===== src/rtl/seq_comparator.sv =====
// Multi-cycle magnitude/equality comparator: scans CHUNK-bit slices MSB-first and
// stops at the first differing slice. Signed mode biases the sign bit so one unsigned scan serves both.
module seq_comparator #(
  parameter int WIDTH = 32,
  parameter int CHUNK = 8
) (
  input  logic             clock,
  input  logic             reset,
  input  logic             in_valid,
  output logic             in_ready,
  input  logic [WIDTH-1:0] a,
  input  logic [WIDTH-1:0] b,
  input  logic [2:0]       op,
  input  logic             signed_mode,
  output logic             out_valid,
  input  logic             out_ready,
  output logic             compout,
  output logic             err
);

  localparam int NCHUNK = WIDTH / CHUNK;
  localparam int IDX_W  = (NCHUNK > 1) ? $clog2(NCHUNK) : 1;
  localparam logic [IDX_W-1:0] IDX_TOP = IDX_W'(NCHUNK - 1);

  generate
    if ((WIDTH % CHUNK) != 0 || CHUNK < 1) begin : g_bad_chunk
      $error("seq_comparator: WIDTH must be an integer multiple of CHUNK");
    end
  endgenerate

  typedef enum logic [1:0] {IDLE, SCAN, DONE} state_t;

  state_t           state_q, state_d;
  logic [IDX_W-1:0] idx_q, idx_d;
  logic             gt_q, gt_d, lt_q, lt_d, eq_q, eq_d;
  logic             compout_q, compout_d, err_q, err_d;
  logic [WIDTH-1:0] a_q, b_q;
  logic [2:0]       op_q;
  logic             load;
  logic [CHUNK-1:0] a_sl, b_sl;

  function automatic logic op_result(input logic [2:0] o, input logic g,
                                     input logic l, input logic e);
    case (o)
      3'd0:    op_result = e;
      3'd1:    op_result = g | e;
      3'd2:    op_result = l | e;
      3'd3:    op_result = g;
      3'd4:    op_result = l;
      3'd5:    op_result = ~e;
      default: op_result = 1'b0;
    endcase
  endfunction

  assign in_ready  = (state_q == IDLE) && !reset;
  assign out_valid = (state_q == DONE);
  assign compout   = compout_q;
  assign err       = err_q;

  assign a_sl = a_q[int'(idx_q)*CHUNK +: CHUNK];
  assign b_sl = b_q[int'(idx_q)*CHUNK +: CHUNK];

  always_comb begin
    state_d   = state_q;
    idx_d     = idx_q;
    gt_d      = gt_q;
    lt_d      = lt_q;
    eq_d      = eq_q;
    compout_d = compout_q;
    err_d     = err_q;
    load      = 1'b0;
    case (state_q)
      IDLE: begin
        if (in_valid && in_ready) begin
          load = 1'b1;
          gt_d = 1'b0;
          lt_d = 1'b0;
          eq_d = 1'b0;
          idx_d = IDX_TOP;
          if (op > 3'd5) begin
            state_d   = DONE;
            err_d     = 1'b1;
            compout_d = 1'b0;
          end else begin
            state_d = SCAN;
          end
        end
      end
      SCAN: begin
        if (a_sl != b_sl) begin
          gt_d      = (a_sl > b_sl);
          lt_d      = (a_sl < b_sl);
          state_d   = DONE;
          compout_d = op_result(op_q, a_sl > b_sl, a_sl < b_sl, 1'b0);
        end else if (idx_q == '0) begin
          eq_d      = 1'b1;
          state_d   = DONE;
          compout_d = op_result(op_q, 1'b0, 1'b0, 1'b1);
        end else begin
          idx_d = idx_q - IDX_W'(1);
        end
      end
      DONE: begin
        if (out_ready) begin
          state_d   = IDLE;
          compout_d = 1'b0;
          err_d     = 1'b0;
          gt_d      = 1'b0;
          lt_d      = 1'b0;
          eq_d      = 1'b0;
          idx_d     = IDX_TOP;
        end
      end
      default: state_d = IDLE;
    endcase
  end

  // control state
  always_ff @(posedge clock) begin
    if (reset) begin
      state_q   <= IDLE;
      idx_q     <= IDX_TOP;
      gt_q      <= 1'b0;
      lt_q      <= 1'b0;
      eq_q      <= 1'b0;
      compout_q <= 1'b0;
      err_q     <= 1'b0;
    end else begin
      state_q   <= state_d;
      idx_q     <= idx_d;
      gt_q      <= gt_d;
      lt_q      <= lt_d;
      eq_q      <= eq_d;
      compout_q <= compout_d;
      err_q     <= err_d;
    end
  end

  // operand capture; sign-bit inversion maps two's complement onto unsigned order
  always_ff @(posedge clock) begin
    if (load) begin
      a_q  <= {a[WIDTH-1] ^ signed_mode, a[WIDTH-2:0]};
      b_q  <= {b[WIDTH-1] ^ signed_mode, b[WIDTH-2:0]};
      op_q <= op;
    end
  end

endmodule


===== config.mk =====
export PLATFORM = ihp-sg13g2
export DESIGN_NAME = seq_comparator
export DESIGN_NICKNAME = d
export VERILOG_FILES = /design/src/rtl/seq_comparator.sv
export SDC_FILE = /design/constraint.sdc
export NUM_CORES = 1
export LEC_CHECK = 0
export BUFFER_PORTS_ARGS = -buffer_cell sg13g2_buf_2
export CELL_PAD_IN_SITES_DETAIL_PLACEMENT = 0
export CELL_PAD_IN_SITES_GLOBAL_PLACEMENT = 1
export CORE_UTILIZATION = 51
export CTS_BUF_LIST = sg13g2_buf_4
export CTS_CLUSTER_SIZE = 7
export DETAILED_ROUTE_END_ITERATION = 6
export PLACE_DENSITY = 0.91
export SYNTH_ARGS = -nofsm -noshare
export SYNTH_HDL_FRONTEND = slang
export SYNTH_SLANG_ARGS = --single-unit

===== constraint.sdc =====
create_clock -name clock -period 5 [get_ports clock]
set_clock_uncertainty 0.05 [all_clocks]
set_input_delay 0.5 -clock clock [delete_from_list [all_inputs] [get_ports clock]]
set_output_delay 0.5 -clock clock [all_outputs]
set_load 0.01 [all_outputs]

==> results of run 1 <==
==> per-layer routing <==
metal / share of wire / track usage
Metal2: 0.57 / 0.189
Metal3: 0.42 / 0.104
Metal4: 0.0089 / 0
Metal5: 0 / 0
==> worst max-delay path, delay by kind of cell, from the launching register on <==
family / cells / cell delay (ps)
buffers and inverters: 1 / 360
flip-flops: 1 / 270
multiplexers: 2 / 480
AND/OR/NAND/NOR: 6 / 970
==> cell usage in the layout, fill, tap and decap left out, types with 11 or more instances in the layout <==
cell	synthesis	final
buf_2	0	75
dfrbpq_1	73	73
tiehi	1	73
mux2_1	67	67
buf_4	0	17
mux4_1	16	16
buf_1	8	14
nand2b_1	12	12
inv_1	4	11
==> logic make-up (layout without fill, tap and decap cells) <==
family | count (synthesis) | in the layout
compound gates | 17 | 17
xor+xnor | 5 | 5
buf+inv | 16 | 117
flops | 73 | 73
mux | 83 | 83
other cells | 1 | 73
simple gates | 58 | 58
==> worst paths after layout <==
| kind | start | cells after the start | endpoint | slack [ps] |
|---|---|---|---|---|
| max | idx_q[0]$_SDFFE_PP1P_ | 9 | compout$_SDFFE_PP0P_ | 2770 |
| min | err$_SDFFE_PP0P_ | 2 | err$_SDFFE_PP0P_ | 240 |
| max reg2reg | idx_q[0]$_SDFFE_PP1P_ | 9 | compout$_SDFFE_PP0P_ | 2770 |
| min reg2reg | err$_SDFFE_PP0P_ | 2 | err$_SDFFE_PP0P_ | 240 |
==> area by class of cell <==
cell class                 instances  area [um2]
inverter                           4        21.8
clock inverter                     7        38.1
multi-input combinational        163        2610
fill                             593        4450
tie                               73         530
timing repair buffer              89         782
sequential                        73        3580
clock buffer                      17         247
==> through the flow <==
| stage | setup WS [ps] | utilization | std cells | cell area (um2) | power (uW) |
|---|---|---|---|---|---|
| 2_1_floorplan | 3340 | - | 325 | 6940 | 1120 |
| 3_3_place_gp | 2870 | 0.614 | 402 | 7520 | 1170 |
| 3_5_place_dp | 2790 | 0.614 | 402 | 7520 | 1180 |
| 4_1_cts | 2780 | 0.637 | 426 | 7810 | 1440 |
| 5_1_grt | 2590 | 0.637 | 426 | 7810 | 1500 |
| 6_report | 2770 | 0.637 | 426 | 7810 | 1430 |
==> flip-flops by register name (all words and copies together) (netlist names) <==
name	flops
state_q	2
op_q	3
compout	1
idx_q	2
a_q	32
b_q	32
err	1
==> power by group <==
group / internal [uW] / switching [uW] / total (uW)
Clock: 128 / 135 / 263
Combinational: 130 / 72.4 / 202
Sequential: 924 / 44.9 / 969
Total: 1180 / 253 / 1430
==> results.cfg, run 1 <==
[status]
status = complete, but fails checks
violations = max-fanout violations

[sta]
slew_violations = 0
timing.final.crit_share = 0.447
setup_violations = 0
finalHoldViolCount = 0
drv_fanout = 1
slew_headroom = 0.847
tightest_slew_ps = 384
period_needed_ps = 2230
holdWs_ps = 237
fmax_mhz = 448
setup_tns_ps = 0
grt_setup_unrepaired = false

[detailed_routing]
dr_total_vias = 2271
drtPass1Iterations = 4
via_per_inst = 5.33
metal3_length_mm = 4.46
wirelength_mm = 10.6
wl_metal4_um = 95
drc = 0
metal2Wirelength_mm = 6.06
wl_per_cell_um = 24.9
antenna_left = 0
drtIter0Drc = 76

[yosys]
synth_top_area_share = 0.558
synth_mux_area_frac = 0.285
synth.distinct_cells = 29
yosys.area_share.simple = 0.0829
netlist_top_cells_area = dfrbpq_1 56%, mux2_1 19%, mux4_1 9.5%
ys_top_cells_by_count = 73 x dfrbpq_1, 67 x mux2_1, 16 x mux4_1
yosysSeqAreaShare = 0.558
synth.most_common_cell = dfrbpq_1
synth_cells = 253
yosysWarnings = 1
ys_seq_elements = 73
yosysTopAreaCell = dfrbpq_1
synth_xor_area_frac = 0.0113
syn_avg_cell_area_um2 = 25.4
yosys_most_used_dff = dfrbpq_1
synth_compound_area_frac = 0.0286
synth_comb_area_leader = multiplexers
synth_area_um2 = 6410

[clocking]
cts_setup_buffers = 0
cts_hold_buf = 0
clockRootBuffer = buf_4
clk_pin_slew_worst_paths_ps = 40
cts_resized = 0
cts_tree = done
clockBufferDepth = 2
cts_sinks = 73
htree_levels = 4
clk_latency_ps = 290
cts_made_buffers = 17

[setup_path]
cp_max_fo = 8
cp.arrival_ps = 2350
path_class = reg -> reg
slowest_stage = buf_1
worst-endpoint-required_ps = 5120
start_kind = register
endpoint_kind = register
worstPathCellList = buf_1 -> mux4_1 -> nand2b_1 -> nand4_1 -> nor4_2 -> nor2_1 -> mux2_1 -> nor4_1 -> or2_1
slowest_delay_ps = 360

[floorplanning]
boundaryPins = 76
fp.dieArea_um2 = 21700
taps = 0
std_cell_rows = 29
fp.dieW_um = 147
initial_core_util = 0.523
core_area_um2 = 12300
die_y_um = 147

[place]
post-dp-hpwl_mm = 8.59
gp_congestion = 0.499
port_buffers = 75

[cells_and_area]
layout.nets = 493
area_growth_syn_to_layout_pct = 21.7
num_antenna_cells = 0
layout-drive-gt1-share = 0.223

[power_and_ir_drop]
power.density_nw_per_um2 = 184
vdd_drop_max_uv = 2010
leakagePower_uw = 0.327

[global_routing]
grt_max_degree = 17
antenna_found_initial = 0
grt_pass1_wl_mm = 16.7
track_usage = 0.0707
grt_overflow_total = 0
grt_pass1_vias = 2515

[run]
drv_cap = 0

[hold_path]
min_path_type = reg -> reg
No activity file was read; power rests on OpenSTA's default activity.
==> run 2, diff against run 1 <==
CORE_UTILIZATION = 43   (was 51)
PLACE_DENSITY = 0.82   (was 0.91)
clock period = 1.86 ns   (was 5 ns; I/O delays follow)
==> run 2 against run 1 <==
  * The flow still finishes with violations (max-fanout violations)
  * Clock power increased to 2.7 times the previous value
  * Critical path depth unchanged
  * Design area increased by 1.7%
  * Count of clock-buffer cells in the layout unchanged
  * Final cell count increased by 2.8%
  * Register-to-register slack got worse by 2600 ps
  * Critical endpoint unchanged
  * Critical path type unchanged
  * Via count increased by 2.7%
  * Wire length increased by 1.7%
  * Largest power group unchanged
==> results.cfg, run 2 (synthesized netlist as in run 1, its figures left out) <==
[detailed_routing]
drc = 0
drtIter0Drc = 72
wl_per_cell_um = 24.6
drtPass1Iterations = 4
wirelength_mm = 10.8
antenna_left = 0
via_per_inst = 5.33
dr_total_vias = 2333

[setup_path]
endpoint_kind = register
cp.arrival_ps = 1830
cp_max_fo = 8
reg2reg_slack_ps = 150
worst-endpoint-required_ps = 1980
start_kind = register
slowest_stage = dfrbpq_1
worstPathCellList = buf_2 -> mux4_1 -> nand2b_1 -> nand4_1 -> a221oi_1 -> a21o_1 -> mux2_1 -> nor4_1 -> or2_1
slowest_delay_ps = 220
path_class = reg -> reg

[cells_and_area]
top_regs = a_q x32, b_q x32, op_q x3
layout.nets = 505
layout_common_cells = 78 x buf_2, 73 x tiehi, 72 x dfrbpq_1, 67 x mux2_1, 20 x buf_1
final_common_cell = buf_2
num_antenna_cells = 0
layout-drive-gt1-share = 0.233
stdcell_count = 438
area_growth_syn_to_layout_pct = 23.8

[hold_path]
min_path_type = in -> reg

[sta]
holdWs_ps = 41.7
drv_fanout = 1
tightest_slew_ps = 213
fmax_mhz = 584
slew_headroom = 0.915
setup_violations = 0
slew_violations = 0
timing.final.crit_share = 0.921
period_needed_ps = 1710
grt_setup_unrepaired = false
finalHoldViolCount = 0
setup_tns_ps = 0

[floorplanning]
taps = 0
boundaryPins = 76
fp.dieArea_um2 = 24700
core_area_um2 = 14200
std_cell_rows = 31
initial_core_util = 0.451
fp.dieW_um = 157
die_y_um = 157

[power_and_ir_drop]
vdd_drop_max_uv = 4720
power.density_nw_per_um2 = 485
leakagePower_uw = 0.440
power_uw = 3850

[clocking]
htree_levels = 4
cts_sinks = 73
clk_pin_slew_worst_paths_ps = 50
cts_made_buffers = 17
cts_hold_buf = 0
clk_latency_ps = 280
cts_tree = done
clockRootBuffer = buf_4
clockBufferDepth = 2

[global_routing]
track_usage = 0.0617
grt_overflow_total = 0
grt_pass1_vias = 2650
grt_max_degree = 17
grt_pass1_wl_mm = 16.7
antenna_found_initial = 0

[status]
violations = max-fanout violations
status = complete, but fails checks

[run]
drv_cap = 0

[place]
post-dp-hpwl_mm = 8.68
port_buffers = 75
place_inst = 409
gp_congestion = 0.496
==> run 2: changes by cell type in the layout (fill, tap and decap cells not counted) <==
cell	delta
buf_1	+6
dfrbpq_1	-1
buf_4	+1
dfrbpq_2	+1
buf_2	+3
buf_8	+2
==> run 2: final cells by class <==
| cell class | instances | area (um2) |
|---|---|---|
| clock buffer | 17 | 247 |
| clock inverter | 7 | 38.1 |
| fill | 764 | 6290 |
| inverter | 4 | 21.8 |
| multi-input combinational | 163 | 2610 |
| sequential | 73 | 3580 |
| tie | 73 | 530 |
| timing repair buffer | 101 | 914 |
==> run 2: worst max-delay path: cells and delay by family, from the launching register on <==
family / cells / cell delay, ps
and+or+nand+nor: 4 / 500
muxes: 2 / 340
AOI/OAI and AO/OA: 2 / 330
DFF: 1 / 220
buffers and inverters: 1 / 170
==> run 2: final timing paths <==
path	endpoint	from	cells after the start
setup reg to reg	compout$_SDFFE_PP0P_	idx_q[1]$_SDFFE_PP1P_	9
hold reg to reg	err$_SDFFE_PP0P_	err$_SDFFE_PP0P_	2
setup / recovery	compout$_SDFFE_PP0P_	idx_q[1]$_SDFFE_PP1P_	9
hold / removal	state_q[1]$_SDFFE_PP0P_	reset	2
==> run 2: what timing repair did <==
item | in CTS | in global routing
setup endpoints to repair | 2 | 3
gates resized for setup | 0 | 3
pin swaps | 1 | 2
setup buffers | 4 | 1
==> run 2: power breakdown <==
group	switching, uW	internal [uW]
Clock	356	343
Combinational	199	352
Sequential	114	2480
==> run 2: stage by stage <==
stage / area [um2] / setup WS [ps] / utilization
floorplan: 6940 / 199 / -
global placement: 7610 / 51.7 / 0.535
detailed placement: 7610 / -44.6 / 0.535
CTS: 7930 / 5.73 / 0.557
global route: 7940 / 6.20 / 0.558
finish: 7940 / 147 / 0.558
==> run 2: routing by layer <==
metal / share of wire / global-route usage / vias up / wire (um)
Metal5: 0 / 0 / - / 0
Metal4: 0.0072 / 0 / 0 / 78
Metal3: 0.44 / 0.103 / 23 / 4770
Metal2: 0.55 / 0.149 / 1023 / 5950
Metal1: - / - / 1287 / -
==> run 3, diff against run 2 <==
CORE_MARGIN = 24   (was not set)
CTS_BUF_LIST = sg13g2_buf_8   (was sg13g2_buf_4)
==> run 3 against run 2 <==
  * Largest power group unchanged
  * Sequential cell count did not move
  * The flow still finishes with violations (max-fanout violations)
  * Sequential share of layout area fell by 1.1 points
  * Largest cell class unchanged
  * Final cell count fell by 0.68%
  * Non-clock buffer count fell by 3
  * Hold slack improved by 56 ps
  * Critical path depth rose by 2
  * Worst setup slack got worse by 45 ps
  * Via count fell by 3.0%
  * Fmax fell by 2.5%
  * Combinational power barely moved
  * Register-to-register slack got worse by 40 ps
==> results.cfg, run 3 (synthesized netlist as in run 1, its figures left out) <==
[floorplanning]
core_area_um2 = 14300
initial_core_util = 0.449
taps = 0
boundaryPins = 76
die_y_um = 170
std_cell_rows = 31
fp.dieArea_um2 = 28900
fp.dieW_um = 170

[clocking]
clockBufferDepth = 2
htree_levels = 4
clockRootBuffer = buf_8
cts_made_buffers = 17
clk_pin_slew_worst_paths_ps = 30
cts_tree = done
clk_latency_ps = 220
cts_sinks = 73
cts_hold_buf = 0

[setup_path]
ff2ff_path_depth = 11
cp.arrival_ps = 1820
cp_max_fo = 7
r2r_start = idx_q[0]$_SDFFE_PP1P_
worstPathCellList = buf_8 -> mux4_1 -> xnor2_1 -> nand4_1 -> nor4_2 -> buf_2 -> buf_1 -> a21oi_1 -> o21ai_1 -> nor4_1 -> or2_1
reg2reg_slack_ps = 100
start_kind = register
endpoint_kind = register
startpoint = idx_q[0]$_SDFFE_PP1P_
r2r_end = compout$_SDFFE_PP0P_
slowest_delay_ps = 290
path_class = reg -> reg
crit_end = compout$_SDFFE_PP0P_
worst-endpoint-required_ps = 1920
slowest_stage = mux4_1

[place]
post-dp-hpwl_mm = 9.61
gp_congestion = 0.519
port_buffers = 75
dp_slack_ps = 87.4

[detailed_routing]
drc = 0
antenna_left = 0
via_per_inst = 5.20
dr_total_vias = 2262
drtPass1Iterations = 4
wl_per_cell_um = 26.7
drtIter0Drc = 97
wirelength_mm = 11.6

[sta]
period_needed_ps = 1760
tightest_slew_ps = 226
setup_tns_ps = 0
drv_fanout = 1
slew_violations = 0
setup_ws_ps = 102
timing.final.crit_share = 0.945
slew_headroom = 0.910
finalHoldViolCount = 0
setup_violations = 0
fmax_mhz = 569

[power_and_ir_drop]
power.density_nw_per_um2 = 523
vdd_drop_max_uv = 7130
power_uw = 4250
leakagePower_uw = 0.437

[global_routing]
track_usage = 0.0568
grt_overflow_total = 0
grt_pass1_wl_mm = 17.8
antenna_found_initial = 0
grt_max_degree = 17
grt_pass1_vias = 2573

[cells_and_area]
finish.utilization = 0.569
layout_common_cells = 77 x buf_2, 73 x tiehi, 72 x dfrbpq_1, 67 x mux2_1, 22 x buf_8
num_antenna_cells = 0
layout.nets = 502
area_growth_syn_to_layout_pct = 26.8
top_regs = a_q x32, b_q x32, op_q x3
layout-drive-gt1-share = 0.244
final_common_cell = buf_2

[hold_path]
min_from = reset
min_path_type = in -> reg

[status]
violations = max-fanout violations
status = complete, but fails checks

[run]
drv_cap = 0
run 3: cell types whose count changed in the layout (fill, tap and decap cells not counted), sizes merged:
cell | before | now
buf | 118 | 115
run 3: area by class of cell:
| class | instances | area (um2) |
|---|---|---|
| Inverter | 4 | 21.8 |
| Multi-Input combinational cell | 163 | 2620 |
| Tie cell | 73 | 530 |
| Clock buffer | 17 | 401 |
| Clock inverter | 7 | 38.1 |
| Timing Repair Buffer | 98 | 947 |
| Fill cell | 765 | 6150 |
| Sequential cell | 73 | 3580 |
run 3: how the worst min path moves through the flow:
stage	end	cells after the start
floorplan	state_q[1]$_SDFFE_PP0P_	1
global placement	b_q[31]$_DFFE_PP_	2
detailed placement	b_q[31]$_DFFE_PP_	2
CTS	state_q[1]$_SDFFE_PP0P_	2
global route	a_q[14]$_DFFE_PP_	2
finish	state_q[1]$_SDFFE_PP0P_	2
run 3: what timing repair did:
action | 4_1_cts | 5_1_grt
endpoints found under the hold margin | 0 | 0
resized for setup | 0 | 6
setup buffers | 0 | 3
setup endpoints to repair | 0 | 3
run 3: stage by stage:
stage               instances  hold slack [ps]  area, um2
detailed placement        408              227       7640
floorplan                 325              189       6940
global placement          408              224       7640
finish                    435             97.4       8130
CTS                       432             79.6       8080
global route              435             81.4       8130
run 3: metal layers:
| metal | wire length (um) | global-route usage |
|---|---|---|
| Metal3 | 4870 | 0.0871 |
| Metal4 | 37 | 0 |
| Metal2 | 6720 | 0.147 |
| Metal5 | 0 | 0 |
run 3: critical path: cells and delay by family (launching register included):
family                    cells  cell delay (ps)
and+or+nand+nor               4              460
muxes                         1              290
buffers and inverters         3              330
DFF                           1              220
xor gates and xnor gates      1              120
AOI/OAI and AO/OA             2              170
run 3: where the power goes:
| part | total, uW | internal [uW] | switching, uW |
|---|---|---|---|
| clock network | 1090 | 675 | 415 |
| registers | 2610 | 2490 | 119 |
| logic | 554 | 356 | 199 |
